**config.mk**
```make
export PLATFORM = asap7
export DESIGN_NAME = ram_rd_credit_reader_flat
export DESIGN_NICKNAME = d
export VERILOG_FILES = /design/src/rtl/ram_rd_credit_reader_pkg.sv /design/src/rtl/ram_rd_credit_reader_if.sv /design/src/rtl/ram_rd_credit_reader_rd_ret_fifo.sv /design/src/rtl/ram_rd_credit_reader.sv /design/src/flat_wrapper.sv
export SDC_FILE = /design/constraint.sdc
export NUM_CORES = 1
export LEC_CHECK = 0
export ABC_AREA = 1
export BUFFER_PORTS_ARGS = -buffer_cell BUFx4_ASAP7_75t_R
export CAP_MARGIN = 20
export CORE_MARGIN = 1
export CORE_UTILIZATION = 60
export CORNER = TC
export DETAILED_ROUTE_END_ITERATION = 8
export PLACE_DENSITY_LB_ADDON = 0.1
export SLEW_MARGIN = 5
export SYNTH_ARGS = -nofsm -noshare
export SYNTH_HDL_FRONTEND = slang
export SYNTH_SLANG_ARGS = --single-unit
```
**constraint.sdc**
```tcl
# times in ps, capacitances in fF
create_clock -name clk -period 520 [get_ports clk]
set_input_delay 104 -clock clk [delete_from_list [all_inputs] [get_ports clk]]
set_output_delay 104 -clock clk [all_outputs]
set_load 1 [all_outputs]
```
**src/rtl/ram_rd_credit_reader_pkg.sv**
```systemverilog
// ram_rd_pkg: shared types and default sizes for the credit-gated RAM burst reader.
//   rd_state_t     : reader FSM states (FLUSH, IDLE, RUN)
//   *_DEF          : default ADDR_W / DATA_W / RD_LATENCY / FIFO_DEPTH
//   cred_width()   : bits needed to hold a credit count of 0..depth
// Optional feature macro used by the top: RD_READER_STAT_EN.
package ram_rd_pkg;

  localparam int ADDR_W_DEF     = 8;
  localparam int DATA_W_DEF     = 16;
  localparam int RD_LATENCY_DEF = 4;
  localparam int FIFO_DEPTH_DEF = 8;

  // Credits run from 0 to FIFO_DEPTH inclusive, hence the +1.
  function automatic int cred_width(input int depth);
    return $clog2(depth + 1);
  endfunction

  localparam int CRED_W = cred_width(FIFO_DEPTH_DEF);

  typedef enum logic [1:0] {
    FLUSH = 2'd0,
    IDLE  = 2'd1,
    RUN   = 2'd2
  } rd_state_t;

endpackage

```
**src/rtl/ram_rd_credit_reader_if.sv**
```systemverilog
// ram_rd_credit_reader_if: command and output-stream bundle of the burst reader.
//   cmd_valid/cmd_ready/cmd_addr/cmd_len : burst command (len 0..2**ADDR_W)
//   out_data/out_valid/out_ready/out_last : returned word stream
// Handshake rule for both channels: a transfer happens in exactly the cycles
// where valid and ready are both high at the rising clock edge; the producer
// holds valid and its payload stable until that transfer, and ready may be
// raised or dropped at any time without waiting for valid.
// Modports: slave = reader side, master = command issuer / stream sink.
interface ram_rd_credit_reader_if #(
  parameter int ADDR_W = 8,
  parameter int DATA_W = 16
) ();
  logic              cmd_valid;
  logic              cmd_ready;
  logic [ADDR_W-1:0] cmd_addr;
  logic [ADDR_W:0]   cmd_len;
  logic [DATA_W-1:0] out_data;
  logic              out_valid;
  logic              out_ready;
  logic              out_last;

  modport slave (
    input  cmd_valid, cmd_addr, cmd_len, out_ready,
    output cmd_ready, out_data, out_valid, out_last
  );

  modport master (
    output cmd_valid, cmd_addr, cmd_len, out_ready,
    input  cmd_ready, out_data, out_valid, out_last
  );
endinterface

```
**src/rtl/ram_rd_credit_reader_rd_ret_fifo.sv**
```systemverilog
// rd_ret_fifo: synchronous return-data FIFO, DATA_W x DEPTH (DEPTH power of 2).
//   clk, rstp          : clock, synchronous active-high clear (pointers/count)
//   push, push_data    : write one word (no full flag; the caller's credit
//                        scheme guarantees there is always room)
//   pop                : consume the head word (ignored when empty)
//   head_valid, head_data : show-ahead head, both derived from registers
module rd_ret_fifo #(
  parameter int DATA_W = 16,
  parameter int DEPTH  = 8
) (
  input  logic              clk,
  input  logic              rstp,
  input  logic              push,
  input  logic [DATA_W-1:0] push_data,
  input  logic              pop,
  output logic              head_valid,
  output logic [DATA_W-1:0] head_data
);
  localparam int PW = $clog2(DEPTH);
  localparam int CW = $clog2(DEPTH + 1);

  logic [DATA_W-1:0] mem [DEPTH];
  logic [PW-1:0]     wr_ptr;
  logic [PW-1:0]     rd_ptr;
  logic [CW-1:0]     count;
  logic              do_pop;

  assign do_pop     = pop && (count != '0);
  assign head_valid = (count != '0);
  assign head_data  = mem[rd_ptr];

  // Storage has no reset; only the pointers define what is valid.
  always_ff @(posedge clk) begin
    if (push) mem[wr_ptr] <= push_data;
  end

  always_ff @(posedge clk) begin
    if (rstp) begin
      wr_ptr <= '0;
      rd_ptr <= '0;
      count  <= '0;
    end else begin
      if (push)   wr_ptr <= wr_ptr + PW'(1);
      if (do_pop) rd_ptr <= rd_ptr + PW'(1);
      case ({push, do_pop})
        2'b10:   count <= count + CW'(1);
        2'b01:   count <= count - CW'(1);
        default: count <= count;
      endcase
    end
  end
endmodule

```
**src/rtl/ram_rd_credit_reader.sv**
```systemverilog
// ram_rd_credit_reader: burst read master for a fixed-latency RAM read port.
// A command (addr, len) is turned into len back-to-back rd_read strobes with
// wrapping addresses; returned words land in a local FIFO and leave on the
// out_* stream. The RAM cannot be stalled, so a read is only issued while a
// credit (a guaranteed free FIFO slot) is available.
// Ports:
//   clk, rstp               : clock, synchronous active-high reset
//   bus (slave modport)     : cmd_* command channel, out_* stream channel
//   rd_addr, rd_read        : RAM read request
//   rd_data, rd_valid       : RAM read return, RD_LATENCY cycles after rd_read
//   busy                    : command in progress (also high during FLUSH)
//   done                    : one-cycle pulse when the final word is popped
//   stall_cnt, stat_clr     : only with RD_READER_STAT_EN defined; counts RUN
//                             cycles blocked on credits, saturating at 0xFFFF
//   dbg_state, dbg_credits  : FSM state and credit counter for observation
module ram_rd_credit_reader
  import ram_rd_pkg::*;
#(
  parameter int ADDR_W     = ADDR_W_DEF,
  parameter int DATA_W     = DATA_W_DEF,
  parameter int RD_LATENCY = RD_LATENCY_DEF,
  parameter int FIFO_DEPTH = FIFO_DEPTH_DEF
) (
  input  logic                                clk,
  input  logic                                rstp,
  ram_rd_credit_reader_if.slave               bus,
  output logic [ADDR_W-1:0]                   rd_addr,
  output logic                                rd_read,
  input  logic [DATA_W-1:0]                   rd_data,
  input  logic                                rd_valid,
  output logic                                busy,
  output logic                                done,
`ifdef RD_READER_STAT_EN
  output logic [15:0]                         stall_cnt,
  input  logic                                stat_clr,
`endif
  output rd_state_t                           dbg_state,
  output logic [cred_width(FIFO_DEPTH)-1:0]   dbg_credits
);
  localparam int CW = cred_width(FIFO_DEPTH);
  localparam int FW = $clog2(RD_LATENCY + 1);

  rd_state_t         state_q, state_d;
  logic [ADDR_W-1:0] addr_q;
  logic [ADDR_W:0]   issue_q;
  logic [ADDR_W:0]   pop_q;
  logic [CW-1:0]     cred_q;
  logic [FW-1:0]     flush_q;
  logic              zero_done_q;

  logic              accept;
  logic              issue;
  logic              pop;
  logic              fifo_push;
  logic              head_valid;
  logic [DATA_W-1:0] head_data;
  logic              last_pop;

  assign accept    = bus.cmd_valid && (state_q == IDLE);
  assign issue     = (state_q == RUN) && (issue_q != '0) && (cred_q != '0);
  assign pop       = head_valid && bus.out_ready;
  // Returns outside RUN are leftovers from an abandoned burst (FLUSH) or a
  // protocol error (IDLE); neither may reach the FIFO.
  assign fifo_push = rd_valid && (state_q == RUN);
  assign last_pop  = pop && (pop_q == (ADDR_W+1)'(1));

  assign bus.cmd_ready = (state_q == IDLE);
  assign busy          = (state_q != IDLE);
  assign rd_read       = issue;
  assign rd_addr       = addr_q;
  assign bus.out_valid = head_valid;
  // Gate the data so the stream reads as zero while nothing is valid.
  assign bus.out_data  = head_valid ? head_data : '0;
  assign bus.out_last  = head_valid && (state_q == RUN) && (pop_q == (ADDR_W+1)'(1));
  assign dbg_state     = state_q;
  assign dbg_credits   = cred_q;

  rd_ret_fifo #(
    .DATA_W (DATA_W),
    .DEPTH  (FIFO_DEPTH)
  ) u_fifo (
    .clk        (clk),
    .rstp       (rstp),
    .push       (fifo_push),
    .push_data  (rd_data),
    .pop        (pop),
    .head_valid (head_valid),
    .head_data  (head_data)
  );

  always_comb begin
    state_d = state_q;
    done    = zero_done_q;
    case (state_q)
      FLUSH: begin
        if (flush_q == FW'(RD_LATENCY - 1)) state_d = IDLE;
      end
      IDLE: begin
        // A zero-length command completes without leaving IDLE.
        if (accept && (bus.cmd_len != '0)) state_d = RUN;
      end
      RUN: begin
        if (last_pop) begin
          done    = 1'b1;
          state_d = IDLE;
        end
      end
      default: state_d = FLUSH;
    endcase
  end

  always_ff @(posedge clk) begin
    if (rstp) begin
      state_q     <= FLUSH;
      flush_q     <= '0;
      addr_q      <= '0;
      issue_q     <= '0;
      pop_q       <= '0;
      cred_q      <= CW'(FIFO_DEPTH);
      zero_done_q <= 1'b0;
    end else begin
      state_q     <= state_d;
      zero_done_q <= accept && (bus.cmd_len == '0);
      flush_q     <= (state_q == FLUSH) ? flush_q + FW'(1) : '0;
      if (accept) begin
        addr_q  <= bus.cmd_addr;
        issue_q <= bus.cmd_len;
        pop_q   <= bus.cmd_len;
      end else begin
        if (issue) begin
          addr_q  <= addr_q + ADDR_W'(1);
          issue_q <= issue_q - (ADDR_W+1)'(1);
        end
        if (pop) pop_q <= pop_q - (ADDR_W+1)'(1);
      end
      // A read consumes a slot, a pop frees one; both together cancel out.
      case ({issue, pop})
        2'b10:   cred_q <= cred_q - CW'(1);
        2'b01:   cred_q <= cred_q + CW'(1);
        default: cred_q <= cred_q;
      endcase
    end
  end

`ifdef RD_READER_STAT_EN
  logic stall;
  assign stall = (state_q == RUN) && (issue_q != '0) && (cred_q == '0);

  always_ff @(posedge clk) begin
    if (rstp || stat_clr) begin
      stall_cnt <= '0;
    end else if (stall && (stall_cnt != 16'hFFFF)) begin
      stall_cnt <= stall_cnt + 16'd1;
    end
  end
`endif

`ifndef SYNTHESIS
  rd_valid_in_idle_a: assert property (@(posedge clk) disable iff (rstp)
    !(rd_valid && (state_q == IDLE)));
  cred_bound_a: assert property (@(posedge clk) disable iff (rstp)
    cred_q <= CW'(FIFO_DEPTH));
`endif
endmodule

```
**src/flat_wrapper.sv**
```systemverilog
// flat-port wrapper written by rule: the top's interface ports become plain ports
module ram_rd_credit_reader_flat import ram_rd_pkg::*;
#(
  parameter int ADDR_W     = ADDR_W_DEF,
  parameter int DATA_W     = DATA_W_DEF,
  parameter int RD_LATENCY = RD_LATENCY_DEF,
  parameter int FIFO_DEPTH = FIFO_DEPTH_DEF
)
  (clk, rstp, rd_addr, rd_read, rd_data, rd_valid, busy, done, dbg_state, dbg_credits, bus_cmd_valid, bus_cmd_addr, bus_cmd_len, bus_out_ready, bus_cmd_ready, bus_out_data, bus_out_valid, bus_out_last);
  ram_rd_credit_reader_if #(.ADDR_W(ADDR_W), .DATA_W(DATA_W)) bus_i ();
  input  logic clk;
  input  logic rstp;
  output logic [ADDR_W-1:0] rd_addr;
  output logic rd_read;
  input  logic [DATA_W-1:0] rd_data;
  input  logic rd_valid;
  output logic busy;
  output logic done;
  output rd_state_t dbg_state;
  output logic [cred_width(FIFO_DEPTH)-1:0] dbg_credits;
  input wire logic [$bits(bus_i.cmd_valid)-1:0] bus_cmd_valid;
  input wire logic [$bits(bus_i.cmd_addr)-1:0] bus_cmd_addr;
  input wire logic [$bits(bus_i.cmd_len)-1:0] bus_cmd_len;
  input wire logic [$bits(bus_i.out_ready)-1:0] bus_out_ready;
  output wire logic [$bits(bus_i.cmd_ready)-1:0] bus_cmd_ready;
  output wire logic [$bits(bus_i.out_data)-1:0] bus_out_data;
  output wire logic [$bits(bus_i.out_valid)-1:0] bus_out_valid;
  output wire logic [$bits(bus_i.out_last)-1:0] bus_out_last;
  assign bus_i.cmd_valid = bus_cmd_valid;
  assign bus_i.cmd_addr = bus_cmd_addr;
  assign bus_i.cmd_len = bus_cmd_len;
  assign bus_i.out_ready = bus_out_ready;
  assign bus_cmd_ready = bus_i.cmd_ready;
  assign bus_out_data = bus_i.out_data;
  assign bus_out_valid = bus_i.out_valid;
  assign bus_out_last = bus_i.out_last;
  ram_rd_credit_reader #(.ADDR_W(ADDR_W), .DATA_W(DATA_W), .RD_LATENCY(RD_LATENCY), .FIFO_DEPTH(FIFO_DEPTH)) u_core (.clk(clk), .rstp(rstp), .bus(bus_i), .rd_addr(rd_addr), .rd_read(rd_read), .rd_data(rd_data), .rd_valid(rd_valid), .busy(busy), .done(done), .dbg_state(dbg_state), .dbg_credits(dbg_credits));
endmodule
```
==> flow_summary.toml, run 1 <==
[drt]
drtIter0Drc = 164
drc = 0
dr.pass1.iters = 4
wl_per_cell_um = 2.11
wl_mm = 2.39
vias = 8599
ant_nets = 0
via_per_inst = 7.60

[cts]
cts.path.max_buffers = 2
cts-resized-gates = 0
cts_tree = "done"
root_buffer = "BUFx4"
clk_pin_slew_worst_paths_ps = 18
insertion_delay_ps = 90
cts_max_level = 4
cts_hold_buf = 0
numCtsBuffers = 17
cts.sinks = 177
cts_setup_buffers = 0

[sta]
report.final.setup_viol = 0
period_share = 0.929
max_freq_mhz = 2070
hold_viol = 0
fin_tns_setup_ps = 0
fin_skew_ps = 11.9
grt_setup_unrepaired = "no"
slew_viol_final = 0
min_period_ps = 483
slew_headroom = 0.460
worstMarginPinSlew_ps = 173

[floorplanning]
num_rows = 53
core-area_um2 = 206
die_w_um = 16.4
io_pins = 74
dieHeight_um = 16.4
die-area_um2 = 270
start_util = 0.609

[synthesis]
synth_flop_cell = "DFFHQNx1"
syn_inst = 966
synthAdderAreaFrac = 0.00490
synth_comb_area_leader = "compound AO/OA/AOI/OAI gates"
synth_commonest_cells = "177 x DFFHQNx1, 158 x NAND2x1, 158 x OA21x2"
synth_cell_types = 36
yosys.area.top_type = "DFFHQNx1"
ys_seq_elements = 177
yosysMostFrequentCell = "DFFHQNx1"
synth.top_cells.by_area = "DFFHQNx1 41%, OA21x2 13%, NAND2x1 11%, AO21x1 11%, NOR2x1 3.0%"
yosysSeqAreaShare = 0.413
synth_nets = 1007
synth_compound_area_frac = 0.301
yosys_warnings = 1
avgSynthCellArea_um2 = 0.129
synth_xor_area_frac = 0.0103
ys_async_sr_fraction = 0
syn_area_um2 = 125
synth_top_area_frac = 0.413
yosys.area_share.simple = 0.208

[worst_setup_path]
cpMaxStageDelayCell = "DFFHQNx2"
crit_buf_inv = 3
crit_fanout = 35
crit_chain = "INVx2 > BUFx6f > AO21x1 > AO21x1 > AND3x1 > NOR2x1 > BUFx4"
crit_required_ps = 416
end_kind = "primary output"
rr_startpoint = "u_core.u_fifo.count[1]$_SDFFE_PP0P_"
cp.arrival_ps = 379
start_kind = "flip-flop"
cp_common_cell = "AO21x1"
path_delay_family = "buffers and inverters"
r2r_end = "u_core.u_fifo.count[3]$_SDFFE_PP0P_"
rrSetupSlack_ps = 117
max_stage_delay_ps = 63
reg2reg_depth = 12
crit_type = "reg2out"

[worst_hold_path]
hold_class = "in2reg"
hold_path_startpoint = "bus_cmd_addr[5]"
holdPathEnd = "u_core.rd_addr[5]$_SDFFE_PP0P_"
worstHoldPathCells = 3

[layout]
drive_gt1_frac = 0.318
area_delta_synth_final_pct = 10.4
antenna_cells = 0
fin_nets = 1053
utilization = 0.672

[global_routing]
overflow = 0
grt_max_degree = 65
grt_pass1_vias = 7748
gr-usage-all-layers = 0.109
grt_pass1_wl_mm = 3.78

[place]
gp_congestion = 0.571
hpwlAfterDp_mm = 1.53
port_buffers = 73

[power_and_ir_drop]
p_leak_nw = 136
peakVddDrop_mv = 3.82
powerDensity_nw_per_um2 = 11400

[flow_run]
maxCapViolCount = 0

[status]
status = "completed"
==> worst max path at each step <==
| stage | startpoint | to | slack, ps | cells after the start |
|---|---|---|---|---|
| after floorplan | u_core.u_fifo.count[0]$_SDFFE_PP0P_ | u_core.u_fifo.count[3]$_SDFFE_PP0P_ | 164 | 12 |
| after global placement | u_core.u_fifo.count[0]$_SDFFE_PP0P_ | u_core.u_fifo.count[3]$_SDFFE_PP0P_ | 127 | 12 |
| after detailed placement | u_core.u_fifo.count[0]$_SDFFE_PP0P_ | u_core.u_fifo.count[3]$_SDFFE_PP0P_ | 119 | 12 |
| after CTS | flip-flop | bus_out_data[5] | 40 | 7 |
| after global routing | flip-flop | bus_out_data[5] | 21 | 7 |
| final | flip-flop | bus_out_data[5] | 37 | 7 |
==> sequential cells by signal, summed over array words and instances, names as in the netlist, named ones only <==
signal                count
u_core.u_fifo.count       4
u_core.zero_done_q        1
u_core.dbg_credits        4
u_core.flush_q            3
u_core.rd_addr            8
u_core.u_fifo.rd_ptr      3
u_core.u_fifo.mem       128
u_core.dbg_state          2
u_core.pop_q              9
u_core.u_fifo.wr_ptr      3
u_core.issue_q            9
==> layout by cell type, fill, tap and decap left out, types with 2 or more instances in the layout <==
| cell | instances |
|---|---|
| INVx3 | 5 |
| NAND2x1 | 158 |
| OR3x2 | 3 |
| NOR3x1 | 2 |
| OR3x1 | 14 |
| AO21x1 | 152 |
| FAx1 | 3 |
| OA21x2 | 158 |
| INVx2 | 3 |
| AOI21x1 | 27 |
| AND4x1 | 2 |
| NOR2x1 | 43 |
| OAI21x1 | 15 |
| OR2x2 | 2 |
| AOI22x1 | 3 |
| NAND2x2 | 3 |
| INVx5 | 3 |
| INVx1 | 43 |
| BUFx10 | 17 |
| OA211x2 | 5 |
| CKINVDCx5p33 | 4 |
| DFFHQNx1 | 176 |
| BUFx6f | 2 |
| NOR2x2 | 3 |
| AND3x1 | 40 |
| AND2x2 | 15 |
| INVx6 | 2 |
| NAND3x1 | 2 |
| AO32x1 | 16 |
| BUFx4 | 74 |
| BUFx3 | 12 |
| XOR2x2 | 7 |
==> cell type report <==
class / instances / area (um^2)
tap: 106 / 3.09
inverter: 51 / 2.46
clock buffer: 20 / 4.13
timing repair buffer: 87 / 8.79
sequential: 177 / 51.6
fill: 1121 / 67.5
clock inverter: 12 / 2.36
multi-input combinational: 678 / 65.6
==> where the power goes <==
part           switching, mW  total (mW)  internal (mW)
sequential            0.0514       0.555          0.504
clock                  0.172       0.352          0.181
combinational          0.328       0.667          0.339
==> worst register-to-register path: stages (launching register included) <==
cell and delay (ps):
DFFHQNx1 68, AND2x2 54, NAND2x2 21, NAND2x1 43
NOR2x1 28, INVx1 28, FAx1 24, INVx1 18
FAx1 30, OAI21x1 18, OAI21x1 18, AOI21x1 14
OA21x2 24
==> metrics by stage <==
step	total power [mW]	hold slack, ps	area (um^2)	worst slack (ps)	instances
final	1.57	43.9	138	36.9	1131
after global routing	1.62	41.2	138	21.1	1131
after CTS	1.58	46.7	138	40.3	1131
after detailed placement	1.24	64.5	132	119	1099
after global placement	1.23	64.6	132	127	1099
after floorplan	1.09	62.3	125	164	966
==> cells by family (layout without fill, tap and decap cells) <==
kind of cell / count (synthesis) / count (layout)
compound gates: 379 / 379
xor+xnor: 8 / 8
fa+ha+maj: 3 / 3
buf+inv: 111 / 170
flops: 177 / 177
simple gates: 288 / 288
==> per-layer routing <==
| layer | global-route usage | vias to the layer above | wire length [um] |
|---|---|---|---|
| M1 | - | 3373 | - |
| M2 | 0.279 | 4702 | 1000 |
| M3 | 0.208 | 462 | 1120 |
| M4 | 0.0270 | 62 | 218 |
| M5 | 0.0230 | 0 | 48 |
| M6 | 0 | 0 | 0 |
| M7 | 0 | - | 0 |
(Power assumes the default switching activity.)
==> run 2, diff against run 1 <==
--- a/config.mk
+++ b/config.mk
@@ -12,7 +12,7 @@
 export CORE_UTILIZATION = 60
 export CORNER = TC
 export DETAILED_ROUTE_END_ITERATION = 8
-export PLACE_DENSITY_LB_ADDON = 0.1
+export PLACE_DENSITY = 0.81
 export SLEW_MARGIN = 5
 export SYNTH_ARGS = -nofsm -noshare
 export SYNTH_HDL_FRONTEND = slang
==> run 2 against run 1 <==
Compared with the run above: clock power rose by 9.1%; clock-buffer cell count grew 1; utilization grew 0.13 points; largest cell class unchanged.
==> flow_summary.toml, run 2 (synthesis results as in run 1) <==
[status]
status = "completed"

[worst_setup_path]
rr_startpoint = "u_core.u_fifo.count[1]$_SDFFE_PP0P_"
cp_common_cell = "AO21x1"
cpMaxStageDelayCell = "BUFx3"
crit_buf_inv = 2
end_kind = "primary output"
r2r_end = "u_core.u_fifo.count[3]$_SDFFE_PP0P_"
path_delay_family = "compound AO/OA/AOI/OAI gates"
crit_type = "reg2out"
max_stage_delay_ps = 71
crit_fanout = 64
cp.arrival_ps = 367
crit_required_ps = 416
start_kind = "flip-flop"
crit_chain = "BUFx3 > AO21x1 > AO21x1 > AO32x1 > NOR2x1 > BUFx4"
rrSetupSlack_ps = 83
reg2reg_depth = 12

[power_and_ir_drop]
internal-power_mw = 1.07
powerDensity_nw_per_um2 = 11700
p_leak_nw = 137
swShare = 0.339
peakVddDrop_mv = 3.81
switchingPower_mw = 0.546
combPwrFrac = 0.417
p_clk_frac = 0.238
share_seq_of_total_power = 0.345

[worst_hold_path]
hold_class = "in2reg"
worstHoldPathCells = 3
hold_path_startpoint = "bus_cmd_addr[5]"
holdPathEnd = "u_core.rd_addr[5]$_SDFFE_PP0P_"

[floorplanning]
die_w_um = 16.4
io_pins = 74
core-area_um2 = 206
die-area_um2 = 270
num_rows = 53
start_util = 0.609
dieHeight_um = 16.4

[drt]
ant_nets = 0
vias = 8643
wl_mm = 2.35
via_per_inst = 7.66
drtIter0Drc = 123
drc = 0
dr.pass1.iters = 4
wl_per_cell_um = 2.08

[cts]
clk_pin_slew_worst_paths_ps = 17
root_buffer = "BUFx4"
cts.sinks = 177
cts_tree = "done"
cts-resized-gates = 0
cts_setup_buffers = 0
cts.path.max_buffers = 2
cts_hold_buf = 0
numCtsBuffers = 17
cts_max_level = 4
insertion_delay_ps = 84

[layout]
drive_gt1_frac = 0.317
fillCellCount = 1110
antenna_cells = 0
area_delta_synth_final_pct = 10.6
largest_reg_flops = 128
multiInputGateArea_um2 = 65.6
fin_nets = 1053
final_cells = 1129
regArea_um2 = 51.6
top_register = "u_core.u_fifo.mem"
layout_common_cells = "176 x DFFHQNx1, 158 x NAND2x1, 158 x OA21x2"
layout_commonest_cell = "DFFHQNx1"
reg_top3 = "u_core.u_fifo.mem x128, u_core.issue_q x9, u_core.pop_q x9"

[sta]
max_freq_mhz = 2120
period_share = 0.905
layout_setup_ws_ps = 49.3
grt_setup_unrepaired = "no"
slew_headroom = 0.476
worstMarginPinSlew_ps = 168
hold_viol = 0
report.final.setup_viol = 0
slew_viol_final = 0
fin_tns_setup_ps = 0
fin_skew_ps = 5.28
min_period_ps = 471

[place]
port_buffers = 73
hpwlAfterDp_mm = 1.50
dp.cells = 1099
pre_cts_slack_ps = 87.2
gp_congestion = 0.565

[global_routing]
grt_pass1_vias = 7996
overflow = 0
grt_max_degree = 65
gr-usage-all-layers = 0.108
grt_pass1_wl_mm = 3.80

[flow_run]
maxCapViolCount = 0
-- run 2: cell type report --
class	instances	area share
clock buffers	21	0.0370
flip-flops and latches	177	0.373
well taps	106	0.0223
multi-input cells	678	0.474
inverters	51	0.0178
repair buffers	87	0.0640
clock inverters	9	0.0114
-- run 2: how the worst max path moves through the flow --
| stage | from | end | slack [ps] | cells past startpoint |
|---|---|---|---|---|
| global route | flip-flop | bus_out_data[14] | 36 | 4 |
| CTS | flip-flop | bus_out_data[14] | 49 | 4 |
| global placement | u_core.u_fifo.count[0]$_SDFFE_PP0P_ | u_core.u_fifo.count[3]$_SDFFE_PP0P_ | 99 | 12 |
| finish | flip-flop | bus_out_data[0] | 49 | 6 |
| floorplan | u_core.u_fifo.count[0]$_SDFFE_PP0P_ | u_core.u_fifo.count[3]$_SDFFE_PP0P_ | 164 | 12 |
| detailed placement | u_core.u_fifo.count[0]$_SDFFE_PP0P_ | u_core.u_fifo.count[3]$_SDFFE_PP0P_ | 87 | 12 |
-- run 2: per-stage QoR --
stage	instance area, um^2	utilization	total power, mW	hold slack (ps)
final	138	0.673	1.61	48.7
after CTS	138	0.673	1.61	46.7
after global placement	132	0.640	1.23	64.4
after floorplan	125	-	1.09	62.3
after detailed placement	132	0.640	1.24	64.7
after global routing	138	0.673	1.66	43.6
-- run 2: per-layer routing --
layer,wire (um),GRT usage
M2,915,0.262
M3,1140,0.214
M5,65,0.0260
M6,0,0
M4,229,0.0279
M7,0,0
-- run 2: power groups by stage --
stage / clock (mW) / combinational [mW] / sequential, mW
after floorplan: 0 / 0.522 / 0.565
after global placement: 0 / 0.663 / 0.570
after detailed placement: 0 / 0.668 / 0.571
after CTS: 0.385 / 0.671 / 0.557
after global routing: 0.396 / 0.703 / 0.560
final: 0.384 / 0.672 / 0.556
-- run 2: worst reg2reg max path, delay by kind of cell, from the launching register on --
family / cells / stage delay [ps]
and+or+nand+nor: 4 / 175
AOI/OAI and AO/OA: 4 / 75
DFF: 1 / 67
adders and majority gates: 2 / 56
buffers and inverters: 2 / 50
==> run 3, diff against run 2 <==
--- a/config.mk
+++ b/config.mk
@@ -8,11 +8,14 @@
 export ABC_AREA = 1
 export BUFFER_PORTS_ARGS = -buffer_cell BUFx4_ASAP7_75t_R
 export CAP_MARGIN = 20
+export CELL_PAD_IN_SITES_DETAIL_PLACEMENT = 0
+export CELL_PAD_IN_SITES_GLOBAL_PLACEMENT = 1
 export CORE_MARGIN = 1
-export CORE_UTILIZATION = 60
+export CORE_UTILIZATION = 52
 export CORNER = TC
+export CTS_CLUSTER_DIAMETER = 15
 export DETAILED_ROUTE_END_ITERATION = 8
-export PLACE_DENSITY = 0.81
+export PLACE_DENSITY_LB_ADDON = 0.1
 export SLEW_MARGIN = 5
 export SYNTH_ARGS = -nofsm -noshare
 export SYNTH_HDL_FRONTEND = slang
==> run 3 against run 2 <==
Compared with the run above: sequential power barely moved; global-route usage fell by 0.86 points; clock power rose by 4%; sequential share of layout area fell by 0.20 points; via count fell by 1.6%; register-to-register slack improved by 34 ps; final area rose by 0.53%; hold slack barely moved; largest power group unchanged.
==> flow_summary.toml, run 3 (synthesis results as in run 1) <==
[power_and_ir_drop]
power_mw = 1.62
p_leak_nw = 137
switchingPower_mw = 0.555
peakVddDrop_mv = 6.72
combPwrFrac = 0.413
share_seq_of_total_power = 0.342
powerDensity_nw_per_um2 = 11700
p_clk_frac = 0.245
swShare = 0.342
internal-power_mw = 1.07

[sta]
max_freq_mhz = 2070
period_share = 0.927
slew_viol_final = 0
worstMarginPinSlew_ps = 206
hold_viol = 0
fin_skew_ps = 5.95
min_period_ps = 482
report.final.setup_viol = 0
whs_ps = 48.7
fin_tns_setup_ps = 0
grt_setup_unrepaired = "no"
slew_headroom = 0.358

[drt]
via_per_inst = 7.47
m3WireLength_mm = 1.16
wl_per_cell_um = 2.20
drc = 0
ant_nets = 0
m4_length_um = 137
wl_m2_mm = 1.15
dr.pass1.iters = 3
drtIter0Drc = 149
vias = 8504
wl_mm = 2.50

[floorplanning]
num_rows = 57
dieHeight_um = 17.5
die-area_um2 = 307
io_pins = 74
core-area_um2 = 238
die_w_um = 17.5
start_util = 0.526

[worst_setup_path]
start_kind = "flip-flop"
rrSetupSlack_ps = 117
crit_path_end = "bus_out_data[9]"
end_kind = "primary output"
crit_type = "reg2out"
rr_startpoint = "u_core.u_fifo.count[0]$_SDFFE_PP0P_"
r2r_end = "u_core.u_fifo.count[3]$_SDFFE_PP0P_"
reg2reg_depth = 12
crit_fanout = 31
cp.arrival_ps = 378
crit_required_ps = 416

[cts]
cts.sinks = 177
clk_pin_slew_worst_paths_ps = 18
cts_tree = "done"
cts-resized-gates = 0
numCtsBuffers = 17
cts_setup_buffers = 0
root_buffer = "BUFx4"
cts.path.max_buffers = 2
cts_hold_buf = 0
cts_max_level = 4
insertion_delay_ps = 86

[layout]
antenna_cells = 0
reg_top3 = "u_core.u_fifo.mem x128, u_core.issue_q x9, u_core.pop_q x9"
drive_gt1_frac = 0.317
layout_common_cells = "176 x DFFHQNx1, 158 x NAND2x1, 158 x OA21x2"
largest_reg_flops = 128
utilization = 0.585
area_delta_synth_final_pct = 11.2
layout_commonest_cell = "DFFHQNx1"
fin_nets = 1052
top_register = "u_core.u_fifo.mem"

[global_routing]
grt_pass1_vias = 7819
overflow = 0
grt_max_degree = 65
gr-usage-all-layers = 0.0998
grt_pass1_wl_mm = 3.93

[place]
port_buffers = 73
gp_congestion = 0.552
hpwlAfterDp_mm = 1.55

[flow_run]
maxCapViolCount = 0

[worst_hold_path]
hold_class = "in2reg"

[status]
status = "completed"
==> run 3: metal layers <==
metal / global-route usage / share of wire
M3: 0.188 / 0.46
M7: 0 / 0
M2: 0.259 / 0.46
M5: 0.0220 / 0.024
M6: 0 / 0
M4: 0.0201 / 0.055
==> run 3: area by class of cell <==
cell class	count	area, um^2
Clock buffer	23	5.21
Clock inverter	9	2.19
Fill cell	1288	98.6
Inverter	51	2.46
Multi-Input combinational cell	678	65.6
Sequential cell	177	51.6
Tap cell	114	3.32
Timing Repair Buffer	86	8.65
==> run 3: worst min path at each step <==
stage	start	to	slack, ps	depth (start not counted)
floorplan	u_core.dbg_credits[3]$_SDFFE_PP1P_	u_core.dbg_credits[3]$_SDFFE_PP1P_	62	2
global placement	u_core.u_fifo.mem[7][15]$_DFFE_PP_	u_core.u_fifo.mem[7][15]$_DFFE_PP_	65	2
detailed placement	u_core.u_fifo.mem[3][2]$_DFFE_PP_	u_core.u_fifo.mem[3][2]$_DFFE_PP_	64	2
CTS	bus_cmd_addr[5]	u_core.rd_addr[5]$_SDFFE_PP0P_	46	3
global route	bus_cmd_addr[5]	u_core.rd_addr[5]$_SDFFE_PP0P_	45	3
finish	bus_cmd_addr[5]	u_core.rd_addr[5]$_SDFFE_PP0P_	49	3
==> run 3: worst max-delay path: stages (launching register included) <==
cell and delay [ps]:
DFFHQNx2 63, INVx2 56, BUFx3 58, AO21x1 25, AO21x1 15, AND3x1 28
NOR2x1 14, BUFx4 27
==> run 3: power by group through the flow <==
stage	clock, mW	combinational [mW]	sequential [mW]
floorplan	0	0.522	0.565
global placement	0	0.670	0.570
detailed placement	0	0.670	0.570
CTS	0.402	0.673	0.555
global route	0.413	0.704	0.558
finish	0.398	0.669	0.555
==> run 3: stage by stage <==
stage          setup slack [ps]  cell area, um^2  cells
6_report                   37.9              139   1138
5_1_grt                    19.5              139   1138
4_1_cts                    35.6              139   1138
3_5_place_dp                119              132   1106
3_3_place_gp                124              132   1106
2_1_floorplan               164              125    966
